$ cat src/rtl/cpu_mem_arbiter_if.sv
// ---------------------------------------------------------------------------
// cpu_mem_arbiter_if
// Bundles the CPU-side fetch and data ports and the memory-side bus of the
// instruction/data memory arbiter.
//   i_*  : instruction-fetch port (request/address in, ready/read data out)
//   d_*  : load/store data port (request/address/write data/strobes in,
//          ready/read data out)
//   m_*  : shared memory bus (request/address/write data/strobes out,
//          ready/read data in)
// Modports:
//   slave  : the arbiter's view (requests in from the core, bus out to memory)
//   master : the environment's view (core + memory model driving the arbiter)
// ---------------------------------------------------------------------------
interface cpu_mem_arbiter_if #(
  parameter int ADDR_WIDTH = 32,
  parameter int DATA_WIDTH = 32
);
  localparam int STRB_WIDTH = DATA_WIDTH / 8;

  // Fetch port
  logic                  i_req;
  logic [ADDR_WIDTH-1:0] i_addr;
  logic                  i_ready;
  logic [DATA_WIDTH-1:0] i_rdata;

  // Data port
  logic                  d_req;
  logic [ADDR_WIDTH-1:0] d_addr;
  logic [DATA_WIDTH-1:0] d_wdata;
  logic [STRB_WIDTH-1:0] d_wstrb;
  logic                  d_ready;
  logic [DATA_WIDTH-1:0] d_rdata;

  // Memory bus
  logic                  m_req;
  logic [ADDR_WIDTH-1:0] m_addr;
  logic [DATA_WIDTH-1:0] m_wdata;
  logic [STRB_WIDTH-1:0] m_wstrb;
  logic                  m_ready;
  logic [DATA_WIDTH-1:0] m_rdata;

  modport slave (
    input  i_req, i_addr,
    output i_ready, i_rdata,
    input  d_req, d_addr, d_wdata, d_wstrb,
    output d_ready, d_rdata,
    output m_req, m_addr, m_wdata, m_wstrb,
    input  m_ready, m_rdata
  );

  modport master (
    output i_req, i_addr,
    input  i_ready, i_rdata,
    output d_req, d_addr, d_wdata, d_wstrb,
    input  d_ready, d_rdata,
    input  m_req, m_addr, m_wdata, m_wstrb,
    output m_ready, m_rdata
  );
endinterface

$ cat src/rtl/cpu_mem_arbiter.sv
// ---------------------------------------------------------------------------
// cpu_mem_arbiter
// Shares one memory bus between the instruction-fetch port and the load/store
// data port. In IDLE the winning request is registered onto the bus; the
// arbiter then holds the bus until memory acknowledges and routes the
// response back to the owner. Data normally wins a contested cycle, but after
// MAX_DATA_STREAK consecutive contested data grants the fetch port is forced
// through so it can never starve.
// Ports:
//   clk  : clock, all logic on the rising edge
//   rst  : synchronous active-high reset
//   bus  : cpu_mem_arbiter_if.slave (fetch port, data port, memory bus)
//   busy : high whenever a transaction owns the bus (state != IDLE)
// ---------------------------------------------------------------------------
module cpu_mem_arbiter #(
  parameter int ADDR_WIDTH      = 32,
  parameter int DATA_WIDTH      = 32,
  parameter int MAX_DATA_STREAK = 4
) (
  input  logic                   clk,
  input  logic                   rst,
  cpu_mem_arbiter_if.slave       bus,
  output logic                   busy
);

  localparam int STRB_WIDTH = DATA_WIDTH / 8;
  localparam int STREAK_W   = $clog2(MAX_DATA_STREAK + 1);
  localparam logic [STREAK_W-1:0] STREAK_MAX = STREAK_W'(MAX_DATA_STREAK);

  typedef enum logic [1:0] {
    IDLE    = 2'd0,
    GRANT_I = 2'd1,
    GRANT_D = 2'd2
  } state_e;

  state_e                state_q,   state_d;
  logic [STREAK_W-1:0]   streak_q,  streak_d;
  logic                  m_req_q,   m_req_d;
  logic [ADDR_WIDTH-1:0] m_addr_q,  m_addr_d;
  logic [DATA_WIDTH-1:0] m_wdata_q, m_wdata_d;
  logic [STRB_WIDTH-1:0] m_wstrb_q, m_wstrb_d;

  logic                  grant_i_s;
  logic                  grant_d_s;

  // Arbitration decision, only meaningful while IDLE. Fetch wins when it is
  // alone or when the data streak has reached its limit.
  always_comb begin
    grant_i_s = 1'b0;
    grant_d_s = 1'b0;
    if (state_q == IDLE) begin
      grant_i_s = bus.i_req && (!bus.d_req || (streak_q == STREAK_MAX));
      grant_d_s = bus.d_req && !grant_i_s;
    end else begin
      grant_i_s = 1'b0;
      grant_d_s = 1'b0;
    end
  end

  // State register and bus/streak flops, synchronous reset.
  always_ff @(posedge clk) begin
    if (rst) begin
      state_q   <= IDLE;
      streak_q  <= {STREAK_W{1'b0}};
      m_req_q   <= 1'b0;
      m_addr_q  <= {ADDR_WIDTH{1'b0}};
      m_wdata_q <= {DATA_WIDTH{1'b0}};
      m_wstrb_q <= {STRB_WIDTH{1'b0}};
    end else begin
      state_q   <= state_d;
      streak_q  <= streak_d;
      m_req_q   <= m_req_d;
      m_addr_q  <= m_addr_d;
      m_wdata_q <= m_wdata_d;
      m_wstrb_q <= m_wstrb_d;
    end
  end

  // Next-state logic.
  always_comb begin
    state_d = state_q;
    case (state_q)
      IDLE: begin
        if (grant_i_s) begin
          state_d = GRANT_I;
        end else if (grant_d_s) begin
          state_d = GRANT_D;
        end else begin
          state_d = IDLE;
        end
      end
      GRANT_I, GRANT_D: begin
        if (bus.m_ready) begin
          state_d = IDLE;
        end else begin
          state_d = state_q;
        end
      end
      default: state_d = IDLE;
    endcase
  end

  // Next values for the registered bus signals and the data streak counter.
  // Requester inputs are only sampled in IDLE; the bus holds during a grant.
  always_comb begin
    streak_d  = streak_q;
    m_req_d   = m_req_q;
    m_addr_d  = m_addr_q;
    m_wdata_d = m_wdata_q;
    m_wstrb_d = m_wstrb_q;
    case (state_q)
      IDLE: begin
        if (grant_i_s) begin
          m_req_d   = 1'b1;
          m_addr_d  = bus.i_addr;
          m_wdata_d = {DATA_WIDTH{1'b0}};
          m_wstrb_d = {STRB_WIDTH{1'b0}};
          streak_d  = {STREAK_W{1'b0}};
        end else if (grant_d_s) begin
          m_req_d   = 1'b1;
          m_addr_d  = bus.d_addr;
          m_wdata_d = bus.d_wdata;
          m_wstrb_d = bus.d_wstrb;
          // Only a contested data grant extends the streak.
          if (bus.i_req) begin
            if (streak_q != STREAK_MAX) begin
              streak_d = streak_q + {{(STREAK_W-1){1'b0}}, 1'b1};
            end else begin
              streak_d = streak_q;
            end
          end else begin
            streak_d = {STREAK_W{1'b0}};
          end
        end else begin
          m_req_d = 1'b0;
        end
      end
      GRANT_I, GRANT_D: begin
        if (bus.m_ready) begin
          m_req_d = 1'b0;
        end else begin
          m_req_d = 1'b1;
        end
      end
      default: begin
        m_req_d = 1'b0;
      end
    endcase
  end

  // Outputs: ready pulses are combinational from m_ready, gated by the
  // owning grant state so a spurious m_ready in IDLE is ignored.
  always_comb begin
    bus.i_ready = (state_q == GRANT_I) && bus.m_ready;
    bus.d_ready = (state_q == GRANT_D) && bus.m_ready;
    bus.i_rdata = bus.m_rdata;
    bus.d_rdata = bus.m_rdata;
    bus.m_req   = m_req_q;
    bus.m_addr  = m_addr_q;
    bus.m_wdata = m_wdata_q;
    bus.m_wstrb = m_wstrb_q;
    busy        = (state_q != IDLE);
  end

endmodule
$ cat src/flat_wrapper.sv
// flat-port wrapper written by rule: the top's interface ports become plain ports
module cpu_mem_arbiter_flat 
#(
  parameter int ADDR_WIDTH      = 32,
  parameter int DATA_WIDTH      = 32,
  parameter int MAX_DATA_STREAK = 4
)
  (clk, rst, busy, bus_i_req, bus_i_addr, bus_i_ready, bus_i_rdata, bus_d_req, bus_d_addr, bus_d_wdata, bus_d_wstrb, bus_d_ready, bus_d_rdata, bus_m_req, bus_m_addr, bus_m_wdata, bus_m_wstrb, bus_m_ready, bus_m_rdata);
  cpu_mem_arbiter_if #(.ADDR_WIDTH(ADDR_WIDTH), .DATA_WIDTH(DATA_WIDTH)) bus_i ();
  input  logic clk;
  input  logic rst;
  output logic busy;
  input wire logic [$bits(bus_i.i_req)-1:0] bus_i_req;
  input wire logic [$bits(bus_i.i_addr)-1:0] bus_i_addr;
  output wire logic [$bits(bus_i.i_ready)-1:0] bus_i_ready;
  output wire logic [$bits(bus_i.i_rdata)-1:0] bus_i_rdata;
  input wire logic [$bits(bus_i.d_req)-1:0] bus_d_req;
  input wire logic [$bits(bus_i.d_addr)-1:0] bus_d_addr;
  input wire logic [$bits(bus_i.d_wdata)-1:0] bus_d_wdata;
  input wire logic [$bits(bus_i.d_wstrb)-1:0] bus_d_wstrb;
  output wire logic [$bits(bus_i.d_ready)-1:0] bus_d_ready;
  output wire logic [$bits(bus_i.d_rdata)-1:0] bus_d_rdata;
  output wire logic [$bits(bus_i.m_req)-1:0] bus_m_req;
  output wire logic [$bits(bus_i.m_addr)-1:0] bus_m_addr;
  output wire logic [$bits(bus_i.m_wdata)-1:0] bus_m_wdata;
  output wire logic [$bits(bus_i.m_wstrb)-1:0] bus_m_wstrb;
  input wire logic [$bits(bus_i.m_ready)-1:0] bus_m_ready;
  input wire logic [$bits(bus_i.m_rdata)-1:0] bus_m_rdata;
  assign bus_i.i_req = bus_i_req;
  assign bus_i.i_addr = bus_i_addr;
  assign bus_i_ready = bus_i.i_ready;
  assign bus_i_rdata = bus_i.i_rdata;
  assign bus_i.d_req = bus_d_req;
  assign bus_i.d_addr = bus_d_addr;
  assign bus_i.d_wdata = bus_d_wdata;
  assign bus_i.d_wstrb = bus_d_wstrb;
  assign bus_d_ready = bus_i.d_ready;
  assign bus_d_rdata = bus_i.d_rdata;
  assign bus_m_req = bus_i.m_req;
  assign bus_m_addr = bus_i.m_addr;
  assign bus_m_wdata = bus_i.m_wdata;
  assign bus_m_wstrb = bus_i.m_wstrb;
  assign bus_i.m_ready = bus_m_ready;
  assign bus_i.m_rdata = bus_m_rdata;
  cpu_mem_arbiter #(.ADDR_WIDTH(ADDR_WIDTH), .DATA_WIDTH(DATA_WIDTH), .MAX_DATA_STREAK(MAX_DATA_STREAK)) u_core (.clk(clk), .rst(rst), .bus(bus_i), .busy(busy));
endmodule
$ cat config.mk
export PLATFORM = asap7
export DESIGN_NAME = cpu_mem_arbiter_flat
export DESIGN_NICKNAME = d
export VERILOG_FILES = /design/src/rtl/cpu_mem_arbiter_if.sv /design/src/rtl/cpu_mem_arbiter.sv /design/src/flat_wrapper.sv
export SDC_FILE = /design/constraint.sdc
export NUM_CORES = 1
export LEC_CHECK = 0
export ABC_AREA = 1
export BUFFER_PORTS_ARGS = -buffer_cell BUFx2_ASAP7_75t_R
export CORE_MARGIN = 1
export CORE_UTILIZATION = 50
export CORNER = BC
export CTS_CLUSTER_DIAMETER = 10
export DETAILED_ROUTE_END_ITERATION = 10
export HOLD_SLACK_MARGIN = 10.0
export PLACE_DENSITY = 0.88
export SETUP_SLACK_MARGIN = 10.0
export SLEW_MARGIN = 10
export SYNTH_ARGS = -nofsm -noshare
export SYNTH_HDL_FRONTEND = slang
export SYNTH_SLANG_ARGS = --single-unit
$ cat constraint.sdc
# times in ps, capacitances in fF
create_clock -name clk -period 270 [get_ports clk]
set_clock_uncertainty 15 [all_clocks]
set_input_delay 54 -clock clk [delete_from_list [all_inputs] [get_ports clk]]
set_output_delay 54 -clock clk [all_outputs]
set_load 0.5 [all_outputs]
==> results of run 1 <==
## sequential cells by signal (all words and copies together) (netlist names)
| signal | flops |
|---|---|
| u_core.bus.m_wdata | 32 |
| u_core.bus.m_req | 1 |
| u_core.state_q | 2 |
| u_core.streak_q | 3 |
| u_core.bus.m_addr | 32 |
| u_core.bus.m_wstrb | 4 |
## metrics by stage
step	hold slack [ps]	area [um2]	setup WS (ps)	power (mW)
after floorplan	29.1	61.5	79.1	0.768
after global placement	30.4	70.4	48.8	0.848
after detailed placement	30.3	70.4	44.2	0.852
after CTS	10.7	76.8	47.3	1.19
after global routing	10.4	76.9	30.1	1.23
final	12.2	76.9	36.6	1.19
## worst paths after layout
path | slack, ps | end | depth (start not counted) | from
hold / removal | 12 | u_core.bus.m_addr[18]$_SDFFE_PP0P_ | 3 | bus_i_addr[18]
setup reg to reg | 37 | u_core.bus.m_addr[6]$_SDFFE_PP0P_ | 6 | u_core.state_q[0]$_SDFFE_PP0P_
setup / recovery | 37 | u_core.bus.m_addr[6]$_SDFFE_PP0P_ | 6 | u_core.state_q[0]$_SDFFE_PP0P_
hold reg to reg | 31 | u_core.bus.m_addr[3]$_SDFFE_PP0P_ | 2 | u_core.bus.m_addr[3]$_SDFFE_PP0P_
## per-layer routing
layer | global-route usage, % | vias to the layer above
M5 | 4.48 | 36
M7 | 0 | -
M1 | - | 1918
M2 | 21.5 | 2395
M3 | 19.0 | 366
M4 | 5.31 | 147
M6 | 0.523 | 0
## cell usage after synthesis (3+ instances only)
cell type  instances
DFFHQNx1          74
BUFx3             12
NOR3x1             3
INVx1             77
BUFx2             85
AND3x1             3
AO21x1            68
NOR2x1             5
AND2x2            36
NAND2x1            6
NAND3x1           32
AOI21x1           68
OA21x2            38
## critical path: cells and delay by family, from the launching register on
family / cells / cell delay (ps)
buffers and inverters: 3 / 67
and+or+nand+nor: 2 / 63
AOI/OAI and AO/OA: 1 / 13
DFF: 1 / 51
## cell families (layout without fill, tap and decap cells)
family / count (synthesis) / in the layout / share of synthesized area (%)
buffers and inverters: 179 / 344 / 18.1
and+or+nand+nor: 88 / 88 / 16.9
xor gates and xnor gates: 1 / 1 / 0.261
AOI/OAI and AO/OA: 177 / 177 / 29.6
DFF: 74 / 74 / 35.1
## repair_timing
action                                  4_1_cts  5_1_grt
endpoints found under the hold margin        32        1
endpoints found under the setup margin        0        0
hold buffers                                 62        1
setup buffers                                 0        0
## layout by cell type, fill, tap and decap left out, drive strengths merged, types with 3 or more instances in the layout
cell type,instances
NAND3,32
AND3,3
OA21,38
INV,79
NOR3,3
NOR2,6
AND2,36
DFFHQN,74
NAND2,8
BUF,265
AOI21,68
AO21,68
## final cells by class
cell class                      instances  area, um2
Fill cell                             504       42.1
Timing Repair Buffer                  250       18.7
Sequential cell                        74       21.6
Tap cell                               80       2.33
Inverter                               79       3.53
Multi-Input combinational cell        266       28.8
Clock buffer                           15       1.92
## power groups by stage
stage	logic (mW)	registers, mW	clock network (mW)
finish	0.376	0.496	0.319
global route	0.393	0.498	0.335
global placement	0.338	0.509	0
CTS	0.374	0.496	0.321
detailed placement	0.342	0.510	0
floorplan	0.261	0.507	0
==> reports/metrics.cfg, run 1 <==
[synthesis]
synth_top_cell_area_share_pct = 35.1
syn_area_um2 = 61.5
synth_top_flop_cell = DFFHQNx1
async_reset_ff_share_pct = 0
yosysTopAreaCell = DFFHQNx1
ys_warn_count = 1
synth-seq-cells = 74
synthCells = 519
syn-num-nets = 656
ys_seq_area_share_pct = 35.1
syn_avg_cell_area_um2 = 0.119
synth.distinct_cells = 22
yosys-top-cells-area = DFFHQNx1 35%, AOI21x1 13%, BUFx2 10%

[global_route]
grt_pass1_vias = 4820
grt_usage_pct = 10.2
gr-total-overflow = 0
grt_max_degree = 40
grt_first_pass_wirelength_um = 2250

[timing]
worst-slew-pin-transition_ps = 128
maxSlewViolCount = 0
slew_headroom_pct = 59.9
setup-violations-final = 0
rsz0062_at_grt = false
fmax_ghz = 4.28
setup_tns_ps = 0
hold_viol = 0
min_period_ps = 233
post-route-period-util_pct = 86.5

[pwr]
pwr-share-comb_pct = 31.6
switchingPower_uw = 344
max-vdd-ir-drop_mv = 8.95
power.share.sequential_pct = 41.6
p_sw_share_pct = 28.9
p_per_area_nw_per_um2 = 15500
clkPwrFrac_pct = 26.8
p_leak_nw = 43.5
p_int_uw = 847

[clock_network]
cts_tree = done
cts_sinks = 74
insertion_delay_ps = 46
cts.htree.levels = 3
clk_path_buf_depth = 2
clk_pin_slew_worst_paths_ps = 16
cts_resized = 0
cts.root.buffer_cell = BUFx4
cts_buffers = 9

[layout]
area_delta_synth_final_pct = 25.0
fin_cells = 764
drive_gt1_share_pct = 50.7
finish.utilization_pct = 64.6
fin_nets = 817
insertedDiodeCount = 0

[placement]
place_inst = 686
portBuffers = 176
place_hpwl_um = 995
gp_congestion = 0.552

[die]
ios = 273
dieArea_um2 = 171
die_h_um = 13.1
die_x_um = 13.1
start_util_pct = 51.7
std_cell_rows = 40
coreArea_um2 = 119

[routing]
drtIter0Drc = 96
viasPerCell = 6.36
wl_m4_um = 223
wl_m2_um = 480
routed.top_layer = M6
wl_per_cell_um = 1.85
drc = 0
route.m3.wl_um = 616
firstDrtPassIters = 3
wl_um = 1420
ant_nets = 0
vias = 4862

[worst_setup_path]
crit_slowest_cell = DFFHQNx1
path_class = reg2reg
required_ps = 300
cp_slowest_stage_delay_ps = 51
cp-start-kind = flip-flop
critPathArrivalTime_ps = 263
endpoint_kind = flip-flop
critPathMaxFanout = 32
path_cells = NAND2x2 > INVx2 > BUFx3 > NAND3x1 > AOI21x1 > BUFx2

[flow_run]
max_cap_violations = 0

[min_path]
worstHoldPathType = in2reg

[status]
outcome = finished, final reports clean

(Power assumes the default switching activity.)
==> inputs of run 2 (changes only) <==
- CORE_UTILIZATION: 50 -> 47
- PLACE_DENSITY: 0.88 -> 0.83
- SKIP_LAST_GASP: default -> 1
- clock period: 270 -> 230 ps (I/O delays scaled with it)
==> reports/metrics.cfg, run 2 (synthesized netlist as in run 1, its figures left out) <==
[layout]
insertedDiodeCount = 0  ; unchanged
mostFrequentLayoutCells = 309 x BUFx2, 76 x INVx1, 72 x DFFHQNx1  ; was 240 x BUFx2, 76 x INVx1, 74 x DFFHQNx1
area_delta_synth_final_pct = 34.2  ; was 25.0%
fin_nets = 892  ; was 817
layout_commonest_cell = BUFx2  ; unchanged
drive_gt1_share_pct = 55.9  ; was 50.7%

[min_path]
worstHoldPathType = in2reg  ; unchanged
min-delay-start = bus_i_addr[14]  ; was bus_i_addr[18]
min_path_cells = 4  ; was 3
hold_end = u_core.bus.m_addr[14]$_SDFFE_PP0P_  ; was u_core.bus.m_addr[18]$_SDFFE_PP0P_

[worst_setup_path]
reg2reg_depth = 6  ; unchanged
endpoint_kind = flip-flop  ; unchanged
cp_slowest_stage_delay_ps = 51  ; about the same
r2r-start = u_core.streak_q[1]$_SDFFE_PP0P_  ; was u_core.state_q[0]$_SDFFE_PP0P_
rr_endpoint = u_core.bus.m_addr[28]$_SDFFE_PP0P_  ; was u_core.bus.m_addr[6]$_SDFFE_PP0P_
path_cells = NAND2x1 > OAI21x1 > BUFx6f > NAND3x1 > AOI21x1 > BUFx2  ; was NAND2x2 > INVx2 > BUFx3 > NAND3x1 > AOI21x1 > BUFx2
crit_slowest_cell = DFFHQNx2  ; was DFFHQNx1
critPathArrivalTime_ps = 252  ; was 263 ps
critPathMaxFanout = 32  ; unchanged
path_class = reg2reg  ; unchanged
regToRegSetupSlack_ps = 8  ; was 37 ps
cp_top_family = flip-flops  ; was buffers and inverters
critPathBufInv = 2  ; was 3
cp-start-kind = flip-flop  ; unchanged
required_ps = 259  ; was 300 ps

[placement]
place_hpwl_um = 1040  ; was 995 um
portBuffers = 176  ; unchanged
place_ws_ps = 17.2  ; was 44.2 ps
gp_congestion = 0.587  ; was 0.552

[timing]
setup_tns_ps = 0  ; unchanged
setup_ws_ps = 7.57  ; was 36.6 ps
setup-violations-final = 0  ; unchanged
slew_headroom_pct = 67.2  ; was 59.9%
maxSlewViolCount = 0  ; unchanged
rsz0062_at_grt = true  ; was false
min_period_ps = 222  ; was 233 ps
fmax_ghz = 4.50  ; was 4.28 GHz
hold_viol = 0  ; unchanged
post-route-period-util_pct = 96.7  ; was 86.5%
worst-slew-pin-transition_ps = 105  ; was 128 ps

[clock_network]
clk_path_buf_depth = 2  ; unchanged
cts_buffers = 9  ; unchanged
cts_tree = done  ; unchanged
cts.htree.levels = 3  ; unchanged
cts.root.buffer_cell = BUFx4  ; unchanged
clk_pin_slew_worst_paths_ps = 19  ; was 16 ps
insertion_delay_ps = 47  ; was 46 ps
cts_sinks = 74  ; unchanged

[routing]
wl_um = 1550  ; was 1420 um
firstDrtPassIters = 3  ; unchanged
drc = 0  ; unchanged
viasPerCell = 6.33  ; was 6.36
drtIter0Drc = 78  ; was 96
vias = 5337  ; was 4,862
ant_nets = 0  ; unchanged
wl_per_cell_um = 1.84  ; was 1.85 um

[die]
coreArea_um2 = 129  ; was 119 um2
die_x_um = 13.4  ; was 13.1 um
std_cell_rows = 42  ; was 40
dieArea_um2 = 181  ; was 171 um2
die_h_um = 13.4  ; was 13.1 um
ios = 273  ; unchanged
start_util_pct = 47.6  ; was 51.7%

[global_route]
grt_max_degree = 40  ; unchanged
grt_pass1_vias = 5216  ; was 4,820
grt_usage_pct = 10.6  ; was 10.2%
gr-total-overflow = 0  ; unchanged
grt_first_pass_wirelength_um = 2480  ; was 2250 um

[status]
outcome = finished, final reports clean  ; unchanged

[pwr]
p_per_area_nw_per_um2 = 17000  ; was 15,500 nW/um2
max-vdd-ir-drop_mv = 5.77  ; was 8.95 mV
p_leak_nw = 47.2  ; was 43.5 nW

[flow_run]
max_cap_violations = 0  ; unchanged

-- run 2: cell types whose count changed in the layout (fill, tap and decap cells not counted) --
| cell | before | now |
|---|---|---|
| BUFx12 | 3 | 2 |
| BUFx2 | 240 | 309 |
| BUFx3 | 5 | 9 |
| BUFx4f | 2 | 1 |
| BUFx6f | 6 | 9 |
| DFFHQNx1 | 74 | 72 |
| DFFHQNx2 | 0 | 2 |
| INVx3 | 0 | 1 |
-- run 2: repair_timing --
item | 4_1_cts | 5_1_grt
setup endpoints to repair | 0 | 14
hold endpoints to repair | 68 | 2
hold buffers | 129 | 2
resized for setup | 0 | 2
setup buffers | 0 | 4
-- run 2: worst max-delay path by stage --
stage / end / from / slack (ps) / cells past startpoint
floorplan: u_core.bus.m_wdata[15]$_SDFFE_PP0P_ / u_core.streak_q[0]$_SDFFE_PP0P_ / 41 / 7
global placement: u_core.bus.m_addr[27]$_SDFFE_PP0P_ / bus_i_req / 21 / 7
detailed placement: u_core.bus.m_addr[30]$_SDFFE_PP0P_ / bus_i_req / 17 / 7
CTS: bus_i_ready / u_core.state_q[0]$_SDFFE_PP0P_ / 14 / 3
global route: u_core.bus.m_addr[28]$_SDFFE_PP0P_ / u_core.streak_q[1]$_SDFFE_PP0P_ / 10 / 6
finish: u_core.bus.m_addr[28]$_SDFFE_PP0P_ / u_core.streak_q[1]$_SDFFE_PP0P_ / 8 / 6
-- run 2: per-layer routing --
layer  wire (um)  global-route usage (%)  up-vias
M1             -                       -     2068
M2           532                    21.9     2681
M3           733                    20.9      407
M4           200                    4.50      144
M5            77                    4.18       37
M6             8                   0.641        0
M7             0                       0        -
-- run 2: report_power, final --
| part | internal [mW] | switching, mW |
|---|---|---|
| Combinational | 0.255 | 0.224 |
| Sequential | 0.558 | 0.0245 |
| Clock | 0.175 | 0.169 |
| Total | 0.988 | 0.417 |
-- run 2: through the flow --
| step | cells | cell area, um2 | total power, mW | hold slack [ps] | utilization (%) |
|---|---|---|---|---|---|
| after floorplan | 519 | 61.5 | 0.902 | 29.1 | - |
| after global placement | 693 | 70.9 | 1.00 | 30.4 | 54.9 |
| after detailed placement | 693 | 70.9 | 1.01 | 30.3 | 54.9 |
| after CTS | 837 | 82.1 | 1.40 | 10.6 | 63.5 |
| after global routing | 843 | 82.6 | 1.45 | 10.2 | 63.9 |
| final | 843 | 82.6 | 1.41 | 12.6 | 63.9 |
-- run 2: layout make-up --
cell class	instances	area [um2]
clock buffer	14	1.65
clock inverter	1	0.0729
fill	563	46.6
inverter	79	3.53
multi-input combinational	266	28.8
sequential	74	21.6
tap	84	2.45
timing repair buffer	325	24.5
-- run 2: worst min-delay path: stages --
cell and delay [ps]:
BUFx2 11, NAND3x1 10, AOI21x1 8, BUFx2 12
==> inputs of run 3 (changes only) <==
- ABC_AREA: 1 -> default
==> reports/metrics.cfg, run 3 <==
[timing]
setup_ws_ps = 7.22  ; was 7.57 ps
hold_viol = 0  ; unchanged
worst-slew-pin-transition_ps = 103  ; was 105 ps
rsz0062_at_grt = true  ; unchanged
maxSlewViolCount = 0  ; unchanged
slew_headroom_pct = 67.9  ; was 67.2%
whs_ps = 13.4  ; was 12.6 ps
fmax_ghz = 4.49  ; was 4.50 GHz
min_period_ps = 223  ; was 222 ps
post-route-period-util_pct = 96.9  ; was 96.7%
setup-violations-final = 0  ; unchanged
setup_tns_ps = 0  ; unchanged

[placement]
portBuffers = 176  ; unchanged
place_ws_ps = 23.6  ; was 17.2 ps
place_inst = 693  ; unchanged
place_hpwl_um = 1110  ; was 1040 um
placed_area_um2 = 70.1  ; was 70.9 um2
gp_congestion = 0.591  ; was 0.587

[clock_network]
cts.root.buffer_cell = BUFx4  ; unchanged
clk_pin_slew_worst_paths_ps = 19  ; about the same
cts.htree.levels = 3  ; unchanged
cts_tree = done  ; unchanged
cts_sinks = 74  ; unchanged
cts_buffers = 9  ; unchanged
insertion_delay_ps = 48  ; was 47 ps
clk_path_buf_depth = 2  ; unchanged

[synthesis]
syn_area_um2 = 61.8  ; was 61.5 um2
syn-num-nets = 665  ; was 656
ys_seq_area_share_pct = 34.9  ; was 35.1%
ys_warn_count = 1  ; unchanged
yosysMostFrequentCell = BUFx2  ; unchanged
synth_top_flop_cell = DFFHQNx1  ; unchanged
synthCells = 528  ; was 519
async_reset_ff_share_pct = 0  ; unchanged
synth_top_cell_area_share_pct = 34.9  ; was 35.1%
syn_avg_cell_area_um2 = 0.117  ; was 0.119 um2
yosysTopAreaCell = DFFHQNx1  ; unchanged
yosys-top-cells-area = DFFHQNx1 35%, BUFx2 10%, OR3x1 9.5%  ; was DFFHQNx1 35%, AOI21x1 13%, BUFx2 10%
synth-seq-cells = 74  ; unchanged
yosys-top-cells-count = 88 x BUFx2, 75 x INVx1, 74 x DFFHQNx1  ; was 85 x BUFx2, 77 x INVx1, 74 x DFFHQNx1
synth.distinct_cells = 29  ; was 22

[worst_setup_path]
crit_slowest_cell = DFFHQNx2  ; unchanged
critPathMaxFanout = 32  ; unchanged
cp-start-kind = flip-flop  ; unchanged
critPathBufInv = 2  ; unchanged
path_cells = AND2x4 > INVx5 > OR3x2 > OA22x2 > BUFx2 > AND4x2  ; was NAND2x1 > OAI21x1 > BUFx6f > NAND3x1 > AOI21x1 > BUFx2
critPathArrivalTime_ps = 248  ; was 252 ps
cp_top_family = simple AND/OR/NAND/NOR gates  ; was flip-flops
endpoint_kind = flip-flop  ; unchanged
required_ps = 256  ; was 259 ps
cp_slowest_stage_delay_ps = 53  ; was 51 ps
path_class = reg2reg  ; unchanged

[layout]
fin_area_um2 = 80.3  ; was 82.6 um2
fin_cells = 824  ; was 843
insertedDiodeCount = 0  ; unchanged
fin_nets = 872  ; was 892
area_delta_synth_final_pct = 29.8  ; was 34.2%
drive_gt1_share_pct = 58.6  ; was 55.9%
finish.utilization_pct = 62.1  ; was 63.9%
mostFrequentLayoutCells = 292 x BUFx2, 73 x INVx1, 73 x DFFHQNx1  ; was 309 x BUFx2, 76 x INVx1, 72 x DFFHQNx1
layout_commonest_cell = BUFx2  ; unchanged

[routing]
wl_per_cell_um = 2.03  ; was 1.84 um
wl_m2_um = 506  ; was 532 um
firstDrtPassIters = 4  ; was 3
route.m3.wl_um = 799  ; was 733 um
vias = 5897  ; was 5,337
drc = 0  ; unchanged
viasPerCell = 7.16  ; was 6.33
ant_nets = 0  ; unchanged
wl_um = 1670  ; was 1550 um
drtIter0Drc = 198  ; was 78
wl_m4_um = 235  ; was 200 um

[die]
die_h_um = 13.5  ; was 13.4 um
dieArea_um2 = 181  ; about the same
ios = 273  ; unchanged
die_x_um = 13.5  ; was 13.4 um
start_util_pct = 47.9  ; was 47.6%
std_cell_rows = 42  ; unchanged
coreArea_um2 = 129  ; unchanged

[global_route]
gr-total-overflow = 0  ; unchanged
grt_usage_pct = 10.7  ; was 10.6%
grt_pass1_vias = 5454  ; was 5,216
grt_first_pass_wirelength_um = 2500  ; was 2480 um
grt_max_degree = 40  ; unchanged

[pwr]
clkPwrFrac_pct = 25.9  ; was 24.5%
switchingPower_uw = 368  ; was 417 uW
max-vdd-ir-drop_mv = 5.56  ; was 5.77 mV
p_leak_nw = 50.1  ; was 47.2 nW
p_per_area_nw_per_um2 = 16200  ; was 17,000 nW/um2
power_mw = 1.30  ; was 1.41 mW
p_sw_share_pct = 28.4  ; was 29.7%
pwr-share-comb_pct = 30.7  ; was 34.0%
p_int_uw = 930  ; was 988 uW
power.share.sequential_pct = 43.4  ; was 41.4%

[flow_run]
max_cap_violations = 0  ; unchanged

[min_path]
worstHoldPathType = in2reg  ; unchanged

[status]
outcome = finished, final reports clean  ; unchanged

run 3: repair_timing:
item	in CTS	in global routing
setup endpoints to repair	1	1
hold endpoints to repair	69	27
setup buffers	0	0
gates resized for setup	1	1
gates cloned	0	0
hold buffers	86	29
run 3: worst paths after layout:
check                                                    startpoint                             endpoint  slack, ps  depth (start not counted)
worst max-delay path                 u_core.state_q[1]$_SDFFE_PP0P_    u_core.bus.m_addr[1]$_SDFFE_PP0P_          7                          6
worst min-delay path                                 bus_d_addr[27]   u_core.bus.m_addr[27]$_SDFFE_PP0P_         13                          3
worst max register to register       u_core.state_q[1]$_SDFFE_PP0P_    u_core.bus.m_addr[1]$_SDFFE_PP0P_          7                          6
worst min register to register  u_core.bus.m_wdata[13]$_SDFFE_PP0P_  u_core.bus.m_wdata[13]$_SDFFE_PP0P_         31                          2
run 3: power groups by stage:
stage | clock network, mW | registers, mW | logic, mW
after floorplan | 0 | 0.579 | 0.264
after global placement | 0 | 0.580 | 0.344
after detailed placement | 0 | 0.580 | 0.348
after CTS | 0.339 | 0.563 | 0.384
after global routing | 0.356 | 0.564 | 0.414
final | 0.337 | 0.563 | 0.398
run 3: cell families after synthesis:
kind of cell / count (synthesis) / share of synthesized area [%]
buffers and inverters: 188 / 19.8
and+or+nand+nor: 154 / 23.5
AOI/OAI and AO/OA: 110 / 21.3
DFF: 74 / 34.9
xor gates and xnor gates: 2 / 0.542
run 3: cell type report:
type                    instances  area (um2)
fillers                       580        48.9
multi-input cells             266        28.1
repair buffers                306        22.9
flip-flops and latches         74        21.6
inverters                      78        3.53
well taps                      84        2.45
clock buffers                  13        1.46
clock inverters                 3       0.248
run 3: worst min-delay path, cell delays in order:
cell    delay (ps)
BUFx2           12
OA22x2          17
AND4x2          13
run 3: per-layer routing:
layer,track usage [%],up-vias,part of all wire [%]
M1,-,2211,-
M2,20.9,2940,30
M3,21.2,535,48
M4,5.39,196,14
M5,4.99,15,7.6
M6,0.178,0,0.12
M7,0,-,0
